--- config.mk ---
export PLATFORM = asap7
export DESIGN_NAME = lfsr_prbs_test_ctrl
export DESIGN_NICKNAME = d
export VERILOG_FILES = /design/src/rtl/lfsr_prbs_test_pkg.sv /design/src/rtl/prbs_err_accum.sv /design/src/rtl/lfsr_prbs_test_ctrl.sv
export SDC_FILE = /design/constraint.sdc
export NUM_CORES = 1
export LEC_CHECK = 0
export BUFFER_PORTS_ARGS = -buffer_cell BUFx2_ASAP7_75t_R
export CELL_PAD_IN_SITES_DETAIL_PLACEMENT = 0
export CELL_PAD_IN_SITES_GLOBAL_PLACEMENT = 2
export CORE_ASPECT_RATIO = 1.2
export CORE_MARGIN = 1
export CORE_UTILIZATION = 38
export CORNER = BC
export DETAILED_ROUTE_END_ITERATION = 8
export PLACE_DENSITY_LB_ADDON = 0.3
export SLEW_MARGIN = 20
export SYNTH_ARGS = -nofsm -noshare
export SYNTH_HDL_FRONTEND = slang
export SYNTH_SLANG_ARGS = --single-unit
--- constraint.sdc ---
# times in ps, capacitances in fF
create_clock -name clk -period 1420 [get_ports clk]
set_input_delay 142 -clock clk [delete_from_list [all_inputs] [get_ports clk]]
set_output_delay 142 -clock clk [all_outputs]
set_load 0.5 [all_outputs]
--- src/rtl/lfsr_prbs_test_pkg.sv ---
// Shared definitions for the PRBS test sequencer: FSM state encoding and
// the popcount helper used by the error accumulator.
package lfsr_prbs_test_pkg;

    typedef enum logic [2:0] {
        ST_IDLE  = 3'd0,
        ST_INIT  = 3'd1,
        ST_RUN   = 3'd2,
        ST_DRAIN = 3'd3,
        ST_DONE  = 3'd4
    } state_e;

    // Widest error vector the popcount helper accepts, and its result width.
    localparam int POP_IN_W  = 512;
    localparam int POP_OUT_W = 16;

    // Number of set bits in v; narrower callers zero-extend into v.
    function automatic logic [POP_OUT_W-1:0] popcount(input logic [POP_IN_W-1:0] v);
        logic [POP_OUT_W-1:0] c;
        c = 16'd0;
        for (int i = 0; i < POP_IN_W; i++) begin
            c = c + {15'd0, v[i]};
        end
        return c;
    endfunction

endpackage

--- src/rtl/prbs_err_accum.sv ---
// Bit-error accumulator: on each valid cycle adds popcount(check_err) to a
// saturating counter, after skipping the first LOCK_WORDS valid cycles
// while the checker self-synchronises.
module prbs_err_accum
    import lfsr_prbs_test_pkg::*;
#(
    parameter int DATA_WIDTH = 64,
    parameter int ERR_WIDTH  = 32,
    parameter int LOCK_WORDS = 1
) (
    input  logic                  clk,
    input  logic                  rst,
    input  logic                  clr,
    input  logic                  err_valid,
    input  logic [DATA_WIDTH-1:0] check_err,
    output logic [ERR_WIDTH-1:0]  err_count
);

    localparam int LOCK_W = (LOCK_WORDS < 1) ? 1 : $clog2(LOCK_WORDS + 1);
    localparam int SUM_W  = ERR_WIDTH + POP_OUT_W;

    logic [LOCK_W-1:0]    lock_cnt_q, lock_cnt_d;
    logic [ERR_WIDTH-1:0] err_count_q, err_count_d;
    logic [POP_OUT_W-1:0] pop_s;
    logic [SUM_W-1:0]     sum_s;
    logic                 in_lock_s;

    // Next-state: clear on test start, skip lock words, then saturating add.
    always_comb begin
        lock_cnt_d  = lock_cnt_q;
        err_count_d = err_count_q;
        pop_s       = popcount(POP_IN_W'(check_err));
        sum_s       = SUM_W'(err_count_q) + SUM_W'(pop_s);
        in_lock_s   = (lock_cnt_q < LOCK_W'(LOCK_WORDS));
        if (clr) begin
            lock_cnt_d  = {LOCK_W{1'b0}};
            err_count_d = {ERR_WIDTH{1'b0}};
        end else if (err_valid) begin
            if (in_lock_s) begin
                lock_cnt_d = lock_cnt_q + LOCK_W'(1);
            end else if (|sum_s[SUM_W-1:ERR_WIDTH]) begin
                err_count_d = {ERR_WIDTH{1'b1}};
            end else begin
                err_count_d = sum_s[ERR_WIDTH-1:0];
            end
        end else begin
            err_count_d = err_count_q;
        end
    end

    // State registers with synchronous reset.
    always_ff @(posedge clk) begin
        if (rst) begin
            lock_cnt_q  <= {LOCK_W{1'b0}};
            err_count_q <= {ERR_WIDTH{1'b0}};
        end else begin
            lock_cnt_q  <= lock_cnt_d;
            err_count_q <= err_count_d;
        end
    end

    assign err_count = err_count_q;

endmodule

--- src/rtl/lfsr_prbs_test_ctrl.sv ---
// PRBS link test sequencer: resets generator and checker, runs the
// generator for word_count words, enables the checker after the data path
// latency, drains the pipe and reports busy/done/aborted/error status.
// All outputs come straight from flops; they lag the FSM state by a cycle.
module lfsr_prbs_test_ctrl
    import lfsr_prbs_test_pkg::*;
#(
    parameter int DATA_WIDTH   = 64,
    parameter int COUNT_WIDTH  = 32,
    parameter int ERR_WIDTH    = 32,
    parameter int PIPE_LATENCY = 1,
    parameter int LOCK_WORDS   = 1
) (
    input  logic                   clk,
    input  logic                   rst,
    input  logic                   start,
    input  logic                   abort,
    input  logic [COUNT_WIDTH-1:0] word_count,
    output logic                   prbs_rst,
    output logic                   prbs_enable,
    output logic                   check_rst,
    output logic                   check_enable,
    input  logic [DATA_WIDTH-1:0]  check_err,
    output logic                   busy,
    output logic                   done,
    output logic                   aborted,
    output logic [ERR_WIDTH-1:0]   err_count,
    output logic [COUNT_WIDTH-1:0] words_done
);

    state_e                 state_q, state_d;
    logic [COUNT_WIDTH-1:0] remaining_q, remaining_d;
    logic [3:0]             drain_q, drain_d;
    logic [PIPE_LATENCY:0]  en_pipe_q, en_pipe_d;
    logic                   err_valid_q, err_valid_d;
    logic                   prbs_rst_q, prbs_rst_d;
    logic                   check_rst_q, check_rst_d;
    logic                   busy_q, busy_d;
    logic                   done_q, done_d;
    logic                   aborted_q, aborted_d;
    logic [COUNT_WIDTH-1:0] words_done_q, words_done_d;

    logic busy_state_s;
    logic abort_hit_s;
    logic start_ok_s;
    logic issue_s;
    logic acc_valid_s;

    // Qualify start/abort against the current state; abort beats start in IDLE.
    always_comb begin
        busy_state_s = (state_q == ST_INIT) || (state_q == ST_RUN) || (state_q == ST_DRAIN);
        abort_hit_s  = abort && busy_state_s;
        start_ok_s   = (state_q == ST_IDLE) && start && !abort;
        acc_valid_s  = err_valid_q && !abort_hit_s;
    end

    // FSM next-state, word/drain counters and registered output values.
    always_comb begin
        state_d      = state_q;
        remaining_d  = remaining_q;
        drain_d      = drain_q;
        words_done_d = words_done_q;
        aborted_d    = aborted_q;
        issue_s      = 1'b0;
        case (state_q)
            ST_IDLE: begin
                if (start_ok_s) begin
                    state_d      = ST_INIT;
                    remaining_d  = word_count;
                    words_done_d = {COUNT_WIDTH{1'b0}};
                    aborted_d    = 1'b0;
                end else begin
                    state_d = ST_IDLE;
                end
            end
            ST_INIT: begin
                if (remaining_q == {COUNT_WIDTH{1'b0}}) begin
                    state_d = ST_DRAIN;
                    drain_d = 4'(PIPE_LATENCY);
                end else begin
                    state_d = ST_RUN;
                end
            end
            ST_RUN: begin
                issue_s      = 1'b1;
                words_done_d = words_done_q + COUNT_WIDTH'(1);
                remaining_d  = remaining_q - COUNT_WIDTH'(1);
                if (remaining_q == COUNT_WIDTH'(1)) begin
                    state_d = ST_DRAIN;
                    drain_d = 4'(PIPE_LATENCY);
                end else begin
                    state_d = ST_RUN;
                end
            end
            ST_DRAIN: begin
                // Entered with PIPE_LATENCY, so the state lasts PIPE_LATENCY+1 cycles.
                if (drain_q == 4'd0) begin
                    state_d = ST_DONE;
                end else begin
                    drain_d = drain_q - 4'd1;
                end
            end
            ST_DONE: begin
                state_d = ST_IDLE;
            end
            default: begin
                state_d = ST_IDLE;
            end
        endcase

        // Abort overrides whatever the active state decided; counters hold.
        if (abort_hit_s) begin
            state_d      = ST_IDLE;
            issue_s      = 1'b0;
            words_done_d = words_done_q;
            aborted_d    = 1'b1;
        end else begin
            aborted_d = aborted_d;
        end

        prbs_rst_d  = (state_q == ST_INIT) && !abort_hit_s;
        check_rst_d = (state_q == ST_INIT) && !abort_hit_s;
        busy_d      = busy_state_s && !abort_hit_s;
        done_d      = (state_q == ST_DONE);

        // Bit 0 drives the generator; bit PIPE_LATENCY drives the checker.
        en_pipe_d[0] = issue_s;
        for (int i = 1; i <= PIPE_LATENCY; i++) begin
            en_pipe_d[i] = en_pipe_q[i-1];
        end
        err_valid_d = en_pipe_q[PIPE_LATENCY];
        if (abort_hit_s) begin
            en_pipe_d   = {(PIPE_LATENCY+1){1'b0}};
            err_valid_d = 1'b0;
        end else begin
            err_valid_d = err_valid_d;
        end
    end

    // State and output registers with synchronous reset.
    always_ff @(posedge clk) begin
        if (rst) begin
            state_q      <= ST_IDLE;
            remaining_q  <= {COUNT_WIDTH{1'b0}};
            drain_q      <= 4'd0;
            en_pipe_q    <= {(PIPE_LATENCY+1){1'b0}};
            err_valid_q  <= 1'b0;
            prbs_rst_q   <= 1'b0;
            check_rst_q  <= 1'b0;
            busy_q       <= 1'b0;
            done_q       <= 1'b0;
            aborted_q    <= 1'b0;
            words_done_q <= {COUNT_WIDTH{1'b0}};
        end else begin
            state_q      <= state_d;
            remaining_q  <= remaining_d;
            drain_q      <= drain_d;
            en_pipe_q    <= en_pipe_d;
            err_valid_q  <= err_valid_d;
            prbs_rst_q   <= prbs_rst_d;
            check_rst_q  <= check_rst_d;
            busy_q       <= busy_d;
            done_q       <= done_d;
            aborted_q    <= aborted_d;
            words_done_q <= words_done_d;
        end
    end

    prbs_err_accum #(
        .DATA_WIDTH (DATA_WIDTH),
        .ERR_WIDTH  (ERR_WIDTH),
        .LOCK_WORDS (LOCK_WORDS)
    ) u_err_accum (
        .clk       (clk),
        .rst       (rst),
        .clr       (start_ok_s),
        .err_valid (acc_valid_s),
        .check_err (check_err),
        .err_count (err_count)
    );

    assign prbs_rst     = prbs_rst_q;
    assign check_rst    = check_rst_q;
    assign prbs_enable  = en_pipe_q[0];
    assign check_enable = en_pipe_q[PIPE_LATENCY];
    assign busy         = busy_q;
    assign done         = done_q;
    assign aborted      = aborted_q;
    assign words_done   = words_done_q;

endmodule

-- Word-level counts from Yosys, hierarchy flattened
Index checks and enable logic that the tools add are counted.
- bits in registers: 111
- bits in latches: 0
- memory bits (writable): 0
- bits in read-only memories: 0
- input port bits: 100
- memories kept: 0
- add/subtract/negate cells: 68
- $mul: 0
- divide/modulo/power cells: 0
- magnitude comparators: 1
- eq/ne operators: 10
- shifts and indexed selects: 0
- muxes and demuxes: 18
- bitwise gates (word level): 2
- reduce and logical (&&, ||, !) cells: 26
- operators by type and width (cell ; number):
    $add 16x1->16 ; 62
    $pmux 32 s2 ; 2
    $mux 32 ; 3
    $add 32x16->33 ; 1
    $add 32x1->32 const B ; 1
    $eq 32x1->1 const B ; 1
    $logic_not 32->1 ; 1
    $sub 32x1->32 const B ; 1
    $reduce_or 16->1 ; 1
    $mux 4 ; 3
    $pmux 3 s4 ; 1
    $pmux 4 s3 ; 1
    $reduce_and 2->1 ; 4
    $mux 1 ; 7
    $eq 3x2->1 const B ; 2
    $logic_and 1x1->1 ; 6
    $ne 2x1->1 const B ; 3
    $reduce_bool 2->1 ; 3
    $logic_not 4->1 ; 1
    $ne 2x2->1 const B ; 2
    $reduce_and 4->1 ; 1
    $reduce_or 2->1 ; 2
    $sub 4x1->4 const B ; 1
    $eq 3x1->1 const B ; 1
    other kinds (11) ; 14

-- Longest topological paths before layout
Gate-level depths: netlist of run 1.
- word-level depth: 66
- depth in mapped cells: 28

-- Cells and area by module
A second synthesis of run 1 with hierarchy kept.
- cells, all modules: 1061
- area total of the unflattened synthesis: 125.563 um^2
- by module, submodules not included (module ; times used ; cells an instance ; area an instance (um^2)):
    lfsr_prbs_test_ctrl ; 1 ; 574 ; 69.065
    prbs_err_accum ; 1 ; 487 ; 56.498

-- Worst setup path after synthesis of run 1
Ideal clock, no wire load.
- kind: input to register
- start point: input port check_err[26]
- end point: register u_err_accum.err_count_q[24] (netlist: u_err_accum.err_count[24])
- data arrival time: 870.0 ps
- required time: 1404.9 ps
- setup slack: 534.9 ps
- stages on the path: 28
- cell sequence: INVx1 > FAx1 > INVx1 > FAx1 > INVx1 > FAx1 > INVx1 > FAx1 > INVx1 > FAx1 > INVx1 > FAx1 > INVx1 > FAx1 > FAx1 > FAx1 > FAx1 > INVx1 > FAx1 > MAJx2 > MAJx2 > MAJx2 > MAJx2 > MAJx2 > BUFx2 > OR5x1 > XNOR2x2 > OA21x2
- cells in the longest elaborated chain, start to end: 41
- ends and longest elaborated chain (element ; line ; source):
    start, declared ; lfsr_prbs_test_ctrl.sv:23 ; input logic [DATA_WIDTH-1:0] check_err,
    $add 16x1->16 (*) (38 in series) ; lfsr_prbs_test_pkg.sv:22 ; c = c + {15'd0, v[i]};
    $add 32x16->33 (*) ; prbs_err_accum.sv:33 ; sum_s = SUM_W'(err_count_q) + SUM_W'(pop_s);
    $reduce_or 16->1 ; prbs_err_accum.sv:41 ; end else if (|sum_s[SUM_W-1:ERR_WIDTH]) begin
    $mux 32 (*) ; prbs_err_accum.sv:41 ;
    end signal, assigned ; prbs_err_accum.sv:55 ; err_count_q <= {ERR_WIDTH{1'b0}};
    end signal, assigned ; prbs_err_accum.sv:58 ; err_count_q <= err_count_d;
    end, declared ; prbs_err_accum.sv:23 ; logic [ERR_WIDTH-1:0] err_count_q, err_count_d;
Every way passes the cells marked *; elsewhere a longest branch is shown, timed or not.
A chain may end at the register's enable or synchronous reset.

-- Worst setup path in the final report of run 1
- start point: input port check_err[1]
- end point: register u_err_accum.err_count_q[29] (netlist: u_err_accum.err_count[29])
- cells in the longest elaborated chain, start to end: 66
- ends and longest elaborated chain (element ; line):
    $add 1x1->2 (*) ; lfsr_prbs_test_pkg.sv:22
    $add 16x1->16 (*) (62 in series) ; lfsr_prbs_test_pkg.sv:22
    $add 32x16->33 (*) ; prbs_err_accum.sv:33
    $reduce_or 16->1 ; prbs_err_accum.sv:41
    $mux 32 (*) ; prbs_err_accum.sv:41
Marks and branches as above.

==> flow_summary.ini, run 1 <==
[drt]
num_vias = 7849
post_drt_wl_per_cell_um = 1.86
drc = 0
firstDrtPassIters = 4
first_iter_violations = 125
drt_wl_total_um = 2240
ant_nets = 0
via_per_inst = 6.52

[critical_path]
path_class = in2reg
path_buf_inv = 8
endpoint = u_err_accum.err_count[29]
reg2reg_depth = 11
startpoint_type = input pin
r2r_slack_ps = 1042
cp_max_fo = 22
crit_required_ps = 1461
reg2reg_from = state_q[2]
crit_cells = 28
crit_slowest_cell = NOR3x1
critPathTopFamily = adder cells
crit_top_cell = FAx1
timing.rr.end = words_done[11]
cp_slowest_stage_delay_ps = 57
startpoint = check_err[1]
critPathCaptureType = flop
cp_data_arrival_time_ps = 933

[clock_tree]
cts_root_buf = BUFx4
clk_latency_ps = 52
ctsResizeCount = 0
clk_pin_slew_worst_paths_ps = 23
cts_max_path_buffers = 2
clock_sinks = 111
cts_tree = done
numCtsBuffers = 9
ctsHoldBuffers = 0
h-tree-depth = 3
cts_setup_buffers = 0

[floorplan]
start_util = 0.386
coreArea_um2 = 283
die_y_um = 20.6
rows = 68
ios = 171
chipWidth_um = 17.5
die_area_um2 = 359

[placement]
gp_congestion = 0.544
dp_slack_ps = 463
dp_hpwl_um = 1710
port_buffers = 170

[synthesis]
synth_flop_cell = DFFHQNx1
yosys.area.top_type = DFFHQNx1
avgSynthCellArea_um2 = 0.119
ys_ff_latch = 111
synth_fa_ha_area_frac = 0.119
ys.warnings.count = 1
syn_inst = 915
synth_comb_area_leader = simple AND/OR/NAND/NOR gates
yosys.area_share.simple = 0.212
yosysTopAreaCellShare = 0.297
synthesis.nets = 1070
synth_area_leaders = DFFHQNx1 (30%), FAx1 (10%), INVx1 (8.5%)
netlist_area_um2 = 109
synth_compound_area_frac = 0.191
synth_cell_types = 37
async_reset_ff_frac = 0
yosysMostFrequentCell = INVx1
synth_xor_area_frac = 0.0736
yosys-top-cells-count = INVx1 (213), DFFHQNx1 (111), OA21x2 (73)
ys_seq_area_frac = 0.297

[global_route]
grt_util_all_layers = 0.0769
overflow = 0
grt_pass1_vias = 7918
grt_pass1_wl_um = 3670
grt_max_degree = 50
m3_usage = 0.149
busiest_layer = M2
m4_usage = 0.0290
use_m2 = 0.173

[sta]
post-route-min-period_ps = 892
rsz0062_at_grt = false
fin_setup_tns_ps = 0
hold_viol_final = 0
clock_skew_ps = 4.64
fin_hold_ws_ps = 39.6
fin_crit_sh = 0.628
setup_ws_ps = 528
setup_viol = 0
max_freq_ghz = 1.12
max-slew-margin-rel = 0.387
worst_pin_slew_ps = 196
finalMaxSlewViolations = 0

[run_status]
status = finished clean

[finish]
drive_gt1_frac = 0.375
area_growth_pct = 14.4
diodes = 0
fillers = 1554
num-nets-final = 1218

[job]
cap_violations = 0

[min_path]
min_path_type = reg2reg
## worst reg2reg max path, delay by kind of cell, from the launching register on
kind	cells	stage delay, ps
flip-flops	1	61
AND/OR/NAND/NOR	8	218
XOR/XNOR	1	21
buffers and inverters	1	29
AO/OA/AOI/OAI	1	42
## layout by cell type (no fill, tap or decap), types with 14 or more instances in the layout
cell type | synthesis | final
INVx1 | 213 | 213
BUFx2 | 33 | 172
DFFHQNx1 | 111 | 111
OA21x2 | 73 | 73
FAx1 | 55 | 55
XNOR2x2 | 46 | 46
AO21x1 | 44 | 44
AND3x1 | 39 | 39
OR3x1 | 38 | 38
NAND2x1 | 32 | 32
AND2x2 | 30 | 30
NOR2x1 | 27 | 27
AOI21x1 | 26 | 26
OR4x1 | 17 | 17
OR2x2 | 17 | 17
AND4x1 | 15 | 15
OA211x2 | 14 | 14
## per-layer routing
metal	part of all wire	routed length (µm)
M6	0	0
M3	0.47	1060
M7	0	0
M4	0.080	179
M5	0.042	94
M2	0.41	907
## worst min-delay path by stage
| stage | start | endpoint | slack, ps | cells past startpoint |
|---|---|---|---|---|
| after global placement | u_err_accum.err_count[31] | u_err_accum.err_count[31] | 39 | 1 |
| after detailed placement | u_err_accum.err_count[31] | u_err_accum.err_count[31] | 39 | 1 |
| final | u_err_accum.err_count[31] | u_err_accum.err_count[31] | 40 | 1 |
| after floorplan | u_err_accum.err_count[31] | u_err_accum.err_count[31] | 37 | 1 |
| after global routing | u_err_accum.err_count[31] | u_err_accum.err_count[31] | 42 | 1 |
| after CTS | u_err_accum.err_count[31] | u_err_accum.err_count[31] | 40 | 1 |
## cell families after synthesis
logic type,count (synthesis)
and+or+nand+nor,247
DFF,111
xor gates and xnor gates,50
buffers and inverters,246
AOI/OAI and AO/OA,193
adders and majority gates,68
## registers in the layout, summed over array words and instances (netlist names)
| signal | count |
|---|---|
| remaining_q | 32 |
| u_err_accum.err_count | 32 |
| words_done | 32 |
| drain_q | 4 |
| state_q | 3 |
| en_pipe_q | 2 |
| aborted | 1 |
| busy | 1 |
| check_rst | 1 |
| done | 1 |
| err_valid_q | 1 |
| u_err_accum.lock_cnt_q | 1 |
## per-stage QoR
step | area, µm² | utilization | instances
6_report | 125 | 0.442 | 1203
2_1_floorplan | 109 | - | 915
5_1_grt | 125 | 0.442 | 1203
3_3_place_gp | 123 | 0.435 | 1188
3_5_place_dp | 123 | 0.435 | 1188
4_1_cts | 125 | 0.442 | 1203
## final cells by class
type | count | area (µm²) | share of cell area
clock inverters | 1 | 0.117 | 0.000935
multi-input cells | 558 | 65.0 | 0.521
repair buffers | 170 | 12.4 | 0.0993
well taps | 136 | 3.97 | 0.0318
flip-flops and latches | 111 | 32.4 | 0.259
clock buffers | 14 | 1.65 | 0.0132
inverters | 213 | 9.32 | 0.0746
Power of run 1 is left out: the tool's default activity adds up to more than one toggle a clock period on the data nets, which glitch-free logic cannot reach.
==> run 2, diff against run 1 <==
Settings changed: CORE_UTILIZATION 38 to 32.
Clock period 1420 ps to 820 ps, I/O delays scaled along.
==> run 2 against run 1 <==
Net effect:
- critical path type unchanged
- hold slack improved by 1.6 ps
- cell area rose by 1.8%
- critical endpoint is now u_err_accum.err_count[4]
- register-to-register slack got worse by 600 ps
- first-iteration DRC count rose by 30%
- highest routed layer unchanged
- count of clock-buffer cells in the layout fell by 1
- utilization decreased by 6.3 points
- setup slack lost 490 ps
- routed wire length up 5.9%
- die area up 17%
==> flow_summary.ini, run 2 (same netlist as run 1, synthesis figures left out) <==
[run_status]
status = finished clean

[drt]
drt_wl_total_um = 2370
via_per_inst = 6.49
firstDrtPassIters = 4
drc = 0
first_iter_violations = 162
ant_nets = 0
num_vias = 7973
post_drt_wl_per_cell_um = 1.93

[clock_tree]
cts_tree = done
h-tree-depth = 3
cts_max_path_buffers = 2
numCtsBuffers = 9
cts_root_buf = BUFx4
clk_pin_slew_worst_paths_ps = 23
ctsHoldBuffers = 0
clock_sinks = 111
clk_latency_ps = 55

[min_path]
hp-start = u_err_accum.err_count[31]
min_path_type = reg2reg

[global_route]
grt_util_all_layers = 0.0712
grt_pass1_vias = 8024
grt_max_degree = 50
grt_pass1_wl_um = 3890
overflow = 0

[finish]
layout_commonest_cell = INVx1
mostFrequentLayoutCells = INVx1 (213), BUFx2 (170), DFFHQNx1 (111), OA21x2 (73), FAx1 (55)
area_growth_pct = 16.5
num-nets-final = 1231
multiInputGateArea_um2 = 65.0
seqCellArea_um2 = 32.4
drive_gt1_frac = 0.384
fin_area_um2 = 127
fillers = 1798
diodes = 0

[critical_path]
startpoint_type = input pin
cp_data_arrival_time_ps = 825
cp_slowest_stage_delay_ps = 51
crit_slowest_cell = FAx1
crit_top_cell = FAx1
reg2reg_from = state_q[2]
cp_max_fo = 8
critPathTopFamily = adder cells
crit_required_ps = 865
path_buf_inv = 8
path_class = in2reg
startpoint = check_err[14]
critPathCaptureType = flop

[sta]
max-slew-margin-rel = 0.365
fin_crit_sh = 0.951
finalMaxSlewViolations = 0
post-route-min-period_ps = 780
max_freq_ghz = 1.28
hold_viol_final = 0
clock_skew_ps = 5.31
setup_viol = 0
worst_pin_slew_ps = 203
rsz0062_at_grt = false

[floorplan]
chipWidth_um = 18.9
ios = 171
die_area_um2 = 419
coreArea_um2 = 336
die_y_um = 22.2
start_util = 0.325
rows = 74

[placement]
placed_cell_area_um2 = 125
dp_hpwl_um = 1840
gp_congestion = 0.523
port_buffers = 170

[job]
cap_violations = 0
[run 2: changes by cell type in the layout (fill, tap and decap cells not counted)]
cell          change
BUFx24            +1
BUFx2             -2
BUFx12            -1
INVx6             -1
BUFx6f            +2
AO21x1            -1
BUFx3            +11
CKINVDCx6p67      +1
INVx5             +2
BUFx4f            +1
AO21x2            +1
[run 2: worst paths after layout]
kind,to,slack [ps],depth (start not counted)
worst max-delay path,u_err_accum.err_count[4],40,27
worst max register to register,words_done[11],440,11
worst min-delay path,u_err_accum.err_count[31],41,1
worst min register to register,u_err_accum.err_count[31],41,1
[run 2: cell type report]
cell class | count | share of cell area
clock buffer | 13 | 0.0143
tap | 148 | 0.0340
sequential | 111 | 0.255
clock inverter | 3 | 0.00436
inverter | 213 | 0.0733
multi-input combinational | 558 | 0.512
timing repair buffer | 183 | 0.107
[run 2: what timing repair did]
item,CTS,global route
resized for setup,0,1
setup buffers,0,0
setup endpoints to repair,0,5
[run 2: through the flow]
step	cells	utilization	worst slack (ps)	hold WS (ps)	TNS (ps)
final	1229	0.379	39.9	41.2	0
after global routing	1229	0.379	0.884	37.2	0
after CTS	1229	0.379	26.5	38.1	0
after detailed placement	1213	0.371	-33.5	40.0	-768
after global placement	1213	0.371	-25.5	40.0	-537
after floorplan	915	-	0.0857	37.2	0
[run 2: worst reg2reg max path, stage delays in order, from the launching register on]
cell	delay, ps
DFFHQNx1	60
INVx1	29
OR3x1	30
AO21x1	43
OR4x1	43
OR3x1	29
OR2x2	24
OR2x2	21
OR4x1	33
OR2x2	23
XNOR2x2	21
AND2x2	14
[run 2: layer usage]
layer | track usage | up-vias | wire [µm]
M7 | 0 | - | 0
M6 | 0 | 0 | 0
M5 | 0.0224 | 0 | 96
M4 | 0.0211 | 85 | 136
M3 | 0.145 | 311 | 1140
M2 | 0.159 | 4396 | 1000
M1 | - | 3181 | -
Power of run 2 is left out for the same reason.
